<file path="config.mk">
export PLATFORM = ihp-sg13g2
export DESIGN_NAME = traffic_light_monitor
export DESIGN_NICKNAME = d
export VERILOG_FILES = /design/src/rtl/traffic_pkg.sv /design/src/rtl/light_tracker.sv /design/src/rtl/traffic_light_monitor.sv
export SDC_FILE = /design/constraint.sdc
export NUM_CORES = 1
export LEC_CHECK = 0
export ABC_AREA = 1
export BUFFER_PORTS_ARGS = -buffer_cell sg13g2_buf_2
export CAP_MARGIN = 20
export CORE_ASPECT_RATIO = 1.2
export CORE_MARGIN = 30
export CORE_UTILIZATION = 51
export DETAILED_ROUTE_END_ITERATION = 16
export PLACE_DENSITY = 0.77
export SYNTH_ARGS = -nofsm -noshare
export SYNTH_HDL_FRONTEND = slang
export SYNTH_SLANG_ARGS = --single-unit
</file>
<file path="constraint.sdc">
create_clock -name clk -period 0.98 [get_ports clk]
set_input_delay 0.196 -clock clk [delete_from_list [all_inputs] [get_ports clk]]
set_output_delay 0.196 -clock clk [all_outputs]
set_load 0.05 [all_outputs]
</file>
<file path="src/rtl/traffic_pkg.sv">
// rtl/traffic_pkg.sv - light encoding shared by the traffic controller and its monitor
package traffic_pkg;

  typedef enum logic [1:0] {
    RED    = 2'b00,
    YELLOW = 2'b01,
    GREEN  = 2'b10
  } light_t;

  localparam logic [1:0] ILLEGAL = 2'b11;

endpackage

</file>
<file path="src/rtl/light_tracker.sv">
// rtl/light_tracker.sv - per-road history (previous light, dwell run) and unregistered violation flags
module light_tracker
  import traffic_pkg::*;
#(
  parameter int GREEN_MIN  = 3,
  parameter int YELLOW_MIN = 2,
  parameter int CNT_W      = 8
) (
  input  logic       clk,
  input  logic       rst_n,
  input  logic [1:0] cur,
  output logic       seq_bad,
  output logic       dwell_bad,
  output logic       code_bad
);

  localparam logic [CNT_W-1:0] G_MIN     = CNT_W'(GREEN_MIN);
  localparam logic [CNT_W-1:0] Y_MIN     = CNT_W'(YELLOW_MIN);
  localparam logic [CNT_W-1:0] DWELL_MAX = {CNT_W{1'b1}};

  logic [1:0]       prev_q, prev_d;
  logic [CNT_W-1:0] dwell_q, dwell_d;

  always_ff @(posedge clk or negedge rst_n) begin
    if (!rst_n) begin
      prev_q  <= RED;
      dwell_q <= '0;
    end else begin
      prev_q  <= prev_d;
      dwell_q <= dwell_d;
    end
  end

  always_comb begin
    prev_d    = prev_q;
    dwell_d   = dwell_q;
    seq_bad   = 1'b0;
    dwell_bad = 1'b0;
    code_bad  = (cur == ILLEGAL);

    if (cur == prev_q) begin
      dwell_d = (dwell_q == DWELL_MAX) ? dwell_q : dwell_q + 1'b1;
    end else begin
      dwell_d = CNT_W'(1);
      prev_d  = cur;
    end

    // Changes into or out of the illegal code are reported only as code errors.
    if ((cur != prev_q) && (cur != ILLEGAL) && (prev_q != ILLEGAL)) begin
      case (prev_q)
        RED: begin
          seq_bad = (cur == YELLOW);
        end
        GREEN: begin
          seq_bad   = (cur == RED);
          dwell_bad = (cur == YELLOW) && (dwell_q < G_MIN);
        end
        YELLOW: begin
          seq_bad   = (cur == GREEN);
          dwell_bad = (cur == RED) && (dwell_q < Y_MIN);
        end
        default: begin
          seq_bad   = 1'b0;
          dwell_bad = 1'b0;
        end
      endcase
    end
  end

endmodule

</file>
<file path="src/rtl/traffic_light_monitor.sv">
// rtl/traffic_light_monitor.sv - passive safety/sequencing checker on the la/lb light outputs
module traffic_light_monitor
  import traffic_pkg::*;
#(
  parameter int GREEN_MIN  = 3,
  parameter int YELLOW_MIN = 2,
  parameter int CNT_W      = 8
) (
  input  logic             clk,
  input  logic             reset,
  input  logic             en,
  input  logic             clr,
  input  logic [1:0]       la,
  input  logic [1:0]       lb,
  output logic             err_conflict,
  output logic [1:0]       err_seq,
  output logic [1:0]       err_dwell,
  output logic [1:0]       err_code,
  output logic             err_sticky,
  output logic [CNT_W-1:0] viol_count
);

  localparam logic [CNT_W-1:0] COUNT_MAX = {CNT_W{1'b1}};

  logic [1:0] seq_raw, dwell_raw, code_raw;

  light_tracker #(
    .GREEN_MIN (GREEN_MIN),
    .YELLOW_MIN(YELLOW_MIN),
    .CNT_W     (CNT_W)
  ) u_track_a (
    .clk      (clk),
    .rst_n    (reset),
    .cur      (la),
    .seq_bad  (seq_raw[0]),
    .dwell_bad(dwell_raw[0]),
    .code_bad (code_raw[0])
  );

  light_tracker #(
    .GREEN_MIN (GREEN_MIN),
    .YELLOW_MIN(YELLOW_MIN),
    .CNT_W     (CNT_W)
  ) u_track_b (
    .clk      (clk),
    .rst_n    (reset),
    .cur      (lb),
    .seq_bad  (seq_raw[1]),
    .dwell_bad(dwell_raw[1]),
    .code_bad (code_raw[1])
  );

  logic             conflict_q, conflict_d;
  logic [1:0]       seq_q, seq_d;
  logic [1:0]       dwell_q, dwell_d;
  logic [1:0]       code_q, code_d;
  logic             sticky_q, sticky_d;
  logic [CNT_W-1:0] count_q, count_d;
  logic             any_err;

  always_ff @(posedge clk or negedge reset) begin
    if (!reset) begin
      conflict_q <= 1'b0;
      seq_q      <= '0;
      dwell_q    <= '0;
      code_q     <= '0;
      sticky_q   <= 1'b0;
      count_q    <= '0;
    end else begin
      conflict_q <= conflict_d;
      seq_q      <= seq_d;
      dwell_q    <= dwell_d;
      code_q     <= code_d;
      sticky_q   <= sticky_d;
      count_q    <= count_d;
    end
  end

  always_comb begin
    conflict_d = 1'b0;
    seq_d      = '0;
    dwell_d    = '0;
    code_d     = '0;
    sticky_d   = sticky_q;
    count_d    = count_q;

    if (en) begin
      conflict_d = (la != RED) && (lb != RED);
      seq_d      = seq_raw;
      dwell_d    = dwell_raw;
      code_d     = code_raw;
    end

    any_err = conflict_d | (|seq_d) | (|dwell_d) | (|code_d);

    // A fresh error on a clear edge restarts the count at one rather than zero.
    if (any_err) begin
      sticky_d = 1'b1;
      if (clr) begin
        count_d = CNT_W'(1);
      end else if (count_q != COUNT_MAX) begin
        count_d = count_q + 1'b1;
      end
    end else if (clr && en) begin
      sticky_d = 1'b0;
      count_d  = '0;
    end
  end

  assign err_conflict = conflict_q;
  assign err_seq      = seq_q;
  assign err_dwell    = dwell_q;
  assign err_code     = code_q;
  assign err_sticky   = sticky_q;
  assign viol_count   = count_q;

endmodule

</file>
* After elaboration in Yosys (flattened, before gate mapping)
Cells that the tools add are included.
W data, S select, Z words.
** Word-level totals
- Register bits :: 36
- Output and inout port bits :: 16
** Cells by class
- $add $sub $neg :: 3
- Magnitude comparators :: 4
- Equality and inequality tests :: 24
- Muxes and demuxes :: 22
- Bitwise logic cells :: 3
- Reduce and logical (&&, ||, !) cells :: 21
** Operators with widths (number)
- $mux W8 :: 8
- $lt A8 B2 Y1 const B :: 4
- $add A8 B1 Y8 const B :: 3
- $eq A8 B8 Y1 const B :: 2
- $eq A2 B2 Y1 const B :: 6
- $ne A2 B2 Y1 const B :: 6
- $logic_and A1 B1 Y1 :: 10
- $eq A2 B1 Y1 const B :: 4
- $logic_not A2 Y1 :: 4
- $ne A8 B8 Y1 const B :: 1
- $mux W1 :: 7
- $mux W2 :: 3
- $pmux W1 S3 :: 2
- $reduce_bool A2 Y1 :: 3
- $reduce_or A2 Y1 :: 3
- $eq A2 B2 Y1 :: 2
- $ne A2 B2 Y1 :: 2
- $pmux W1 S2 :: 2
- $ne A3 B2 Y1 const B :: 1
- $or A1 B1 Y1 :: 3
- $reduce_and A2 Y1 :: 1

* Depth between registers and ports, before layout
- Word-level depth :: 11
- Gate-level depth with buffers :: 11

* Cells and area by module
Synthesis repeated with hierarchy kept, for this count alone.
** Unflattened totals
- Cell total of the unflattened synthesis :: 225
- Area, all modules :: 3313.1 µm²
** By module, submodules not included
- light_tracker :: times used 2, cells an instance 69, area each 985.2 µm², seq. area each 489.9 µm²
- traffic_light_monitor :: times used 1, cells an instance 87, area each 1342.7 µm², seq. area each 783.8 µm²

* Worst setup path after synthesis
No wires, ideal clock.
- Path type :: register -> register
- Start :: reg count_q[0] (netlist: viol_count[0])
- End :: reg count_q[4] (netlist: viol_count[4])
- Library setup time :: 0.118 ns
- Data arrival time :: 1.119 ns
- Path slack :: -0.257 ns
- Cell stages (with the launch flop) :: 11
- Path buffers :: 0
- Cell sequence :: dfrbpq_1 nand3_1 nor2b_2 nand2_2 nor2b_2 nand2_2 nor2_2 nand2_2 nand2_2 nand2_1 nand2_1
** On the way
- Cells in the longest elaborated chain, start to end :: 4
- Elaborated cells between the ends (all ways) :: 7
- Those cells by class :: add/sub: 1; eq/ne: 2; mux: 3; reduce/logical: 1
** Ends and longest elaborated chain
- start: declaration :: line traffic_light_monitor.sv:58 : logic [CNT_W-1:0] count_q, count_d;
- start signal: assignment :: line traffic_light_monitor.sv:75 : count_q <= count_d;
- $add A8 B1 Y8 :: line traffic_light_monitor.sv:102 : count_d = count_q + 1'b1;
- $mux W8 :: line traffic_light_monitor.sv:101 : end else if (count_q != COUNT_MAX) begin
- $mux W8 :: line traffic_light_monitor.sv:99 : if (clr) begin
- $mux W8 :: line traffic_light_monitor.sv:97 : if (any_err) begin
Several ways; a longest one is shown, not always the timed one. The select of a mux whose other input is x is not followed.
A chain may end at the register's enable or synchronous reset.

* Final worst setup path
- Start :: reg count_q[1] (netlist: viol_count[1])
- End :: reg count_q[6] (netlist: viol_count[6])
The elaborated chain is that of the path after synthesis.

==> summary by stage <==
STA
In this run the tightest slew margin relative to its limit is 0.911. The part of the cycle the worst path needs is 1.08. The number of hold violations in the final report is 0.

Setup slack on the critical path of the routed design comes to -79.1 ps. The max-fanout violation count is 0. Subtracting the final worst setup slack from the clock period gives 1060 ps.

Setup repair after global routing could not meet its margin everywhere. Setup violations remaining at the end of the flow were counted as 15. The number of pins exceeding their max-slew limit in the final report is 0. The top achievable clock speed is 0.944 GHz. For the pin with the worst max-slew slack, the measured transition is 223 ps. Clock skew on the completed layout was measured at 6.65 ps. Setup total negative slack on the finished layout was measured at -716 ps. The smallest hold slack is 81.5 ps.

Worst setup path
The launching element type of the critical path is a flop. In this design, the stage delay of the slowest critical-path cell is 190 ps. The critical path goes through nand3_1 > nor2b_2 > nand2_2 > nor2b_2 > nand2_2 > nor2_2 > nand2_2 > nand2_2 > buf_8 > nand2_2 > nand2_2. The largest fanout on the critical path is 8. The critical path data required time is 1080 ps.

The cell with the largest stage delay on the worst path is sg13g2_dfrbpq_2. The critical path is of the flop to flop type. The data arrival time of the critical path is 1160 ps. Counting stages on the worst path, the most repeated cell is sg13g2_nand2_2. The kind of capture point of the worst setup path is a flop.

Drt
For this run, design rule violations remaining after detail routing come to 0. The number of DRC markers in iteration 0 is 104. The first detailed-routing pass ran for 4 iterations. The average detailed-routed wire length per instance is 18.0 µm.

Detailed routing inserted a total of 1608 vias. Once detail routing completed, the nets flagged for antenna violations numbered 0. Using the TritonRoute via totals, the vias-per-cell ratio works out to 4.98. After detailed routing, the total wire length is 5810 µm.

Clock tree
In this run the number of H-tree levels came out at 3. The clock insertion delay at the later pin of the skew report is 220 ps. The tree is rooted in a sg13g2_buf_4. The clock-pin transition on the worst setup and hold timing paths is 40 ps.

The sink count of the clock tree is 36. The number of clock buffers added by TritonCTS is 9. The longest clock path from root to sink contains 2 buffers.

TritonCTS built the clock tree. The number of hold buffers added after CTS was 0.

Placed design
The number of buffers added on ports is 23. Counting tap cells, the placed design contains a total of 290 instances. Once detailed placement completed, the half-perimeter wirelength came to 4300 µm. Routability-driven placement finished with a final weighted congestion of 0.494. Once placement finished, the instance area stood at 3890 µm².

Timing analysis after detailed placement gives a worst setup slack of -140 ps.

Synthesis
Of the post-synthesis cell area, the dominant cell type holds 0.539. In this run the cell area of the synthesized design comes to 3270 µm². The mean instance size in the synthesized netlist is 15.3 µm².

By count the netlist is led by 36 x sg13g2_dfrbpq_1, 32 x sg13g2_nand2_1, 30 x sg13g2_inv_1. The cell count after synthesis is 214. The library cell occupying the most area in the post-synthesis netlist is sg13g2_dfrbpq_1.

For this run, the number of Yosys warnings is 1. For this run, the register share of the synthesized area comes to 0.539. The number of library cell types mapped by synthesis is 21. In the post-synthesis netlist, the cell with the most instances is sg13g2_dfrbpq_1. In the synthesized netlist the dominant register cell turns out to be sg13g2_dfrbpq_1. The net count of the mapped netlist is 222. The flop and latch count out of synthesis is 36. After synthesis, the cell types taking the most area are sg13g2_dfrbpq_1 54%, sg13g2_nand2_1 7.1%, sg13g2_nand3_1 5.3%.

Layout
Of the cells placed in the final design, the portion with a size suffix greater than 1 is 0.297. The final net count is 326. After the flow finishes, the layout carries non-filler instances totaling 323.

With fillers left out, the area of the finished cells amounts to 4310 µm². The synthesis-to-layout area growth is 31.8%. The repair_antennas step left the layout with diodes totalling 0.

Global routing
Entering global routing, the biggest net connects 9 pins. The number of global-route vias before repair is 1606. The initial antenna violation count is 0.

Global routing finished with a remaining overflow of 0. The wire length of the first global-routing pass is 9110 µm. The total routing usage reported by global routing is 0.0414.

Floorplan
The die is 133 µm wide. The core region is 6300 µm². The floorplan has 23 rows. The I/O pin count is 24. The die is 148 µm tall. The die area is 19700 µm². The well tap count is 0. The initial utilization of the core area, before any placement, comes to 0.519.

Outcome
The run finished, with violations left. The checks that failed: setup timing.

Power
Power spread over the standard cell area amounts to 756 nW/µm². Summed over all cells, the static leakage comes to 150 nW. The maximum VDD drop is 7.04 mV.

Min path
The type of the most critical hold path is primary input to flop.

Job
Across the run, the number of max-cap violations was 0.
cells by family (layout without fill, tap and decap cells):
kind of cell | after synthesis | count (layout) | synth area share
AO/OA/AOI/OAI | 27 | 27 | 0.0760
XOR/XNOR | 8 | 8 | 0.0355
buffers and inverters | 37 | 146 | 0.0654
flip-flops | 36 | 36 | 0.539
AND/OR/NAND/NOR | 106 | 106 | 0.284
worst max-delay path: cells and delay by family, from the launching register on:
family	cells	cell delay, ps
buf+inv	1	90
simple gates	10	670
flops	1	190
metrics by stage:
stage                     utilization  total power, mW
after floorplan                     -             2.34
after global placement          0.618             2.50
after detailed placement        0.618             2.51
after CTS                       0.661             3.25
after global routing            0.684             3.37
final                           0.684             3.26
timing repair:
action	CTS	global route
setup endpoints to repair	15	21
gates resized for setup	9	23
hold endpoints to repair	0	0
cloned	0	0
setup buffers	10	8
pin swaps	3	8
registers in the layout (all words and copies together) (netlist names):
register / count
viol_count: 8
u_track_a.dwell_q: 8
err_code: 2
u_track_b.dwell_q: 8
u_track_b.prev_q: 2
u_track_a.prev_q: 2
err_conflict: 1
err_sticky: 1
err_seq: 2
err_dwell: 2
cells in the final DEF (no fill, tap or decap), types with 10 or more instances in the layout:
master and count:
sg13g2_a21oi_1 12, sg13g2_buf_1 71, sg13g2_buf_2 27, sg13g2_dfrbpq_1 27, sg13g2_inv_1 32, sg13g2_nand2_1 18
sg13g2_nand2_2 24, sg13g2_nand3_1 19, sg13g2_nor2_1 19, sg13g2_nor2_2 10, sg13g2_o21ai_1 10
layer usage:
layer,global-route usage,vias up,routed length [µm],share of wire
Metal5,0,-,0,0
Metal4,0,0,70,0.012
Metal3,0.0627,14,2340,0.40
Metal2,0.108,678,3400,0.58
Metal1,-,916,-,-
worst paths after layout:
check / from / endpoint / slack [ps] / depth (start not counted)
max: viol_count[1]$_DFFE_PN0P_ / viol_count[6]$_DFFE_PN0P_ / -80 / 11
min: lb[0] / u_track_b.prev_q[0]$_DFFE_PN0N_ / 80 / 1
max reg2reg: viol_count[1]$_DFFE_PN0P_ / viol_count[6]$_DFFE_PN0P_ / -80 / 11
min reg2reg: viol_count[7]$_DFFE_PN0P_ / viol_count[7]$_DFFE_PN0P_ / 310 / 2
max in group asynchronous: reset / viol_count[3]$_DFFE_PN0P_ / 480 / 2
min in group asynchronous: reset / u_track_b.dwell_q[7]$_DFFE_PN0P_ / 200 / 1
where the power goes:
group	total, mW	internal (mW)	switching [mW]
Combinational	0.428	0.161	0.266
Sequential	2.10	2.07	0.0260
Clock	0.730	0.383	0.347
area by class of cell:
cell class | count | area, µm²
Fill cell | 315 | 1990
Sequential cell | 36 | 1780
Multi-Input combinational cell | 141 | 1380
Timing Repair Buffer | 97 | 786
Inverter | 33 | 192
Clock buffer | 12 | 152
Clock inverter | 4 | 21.8
Power figures use the tool's default switching activity.
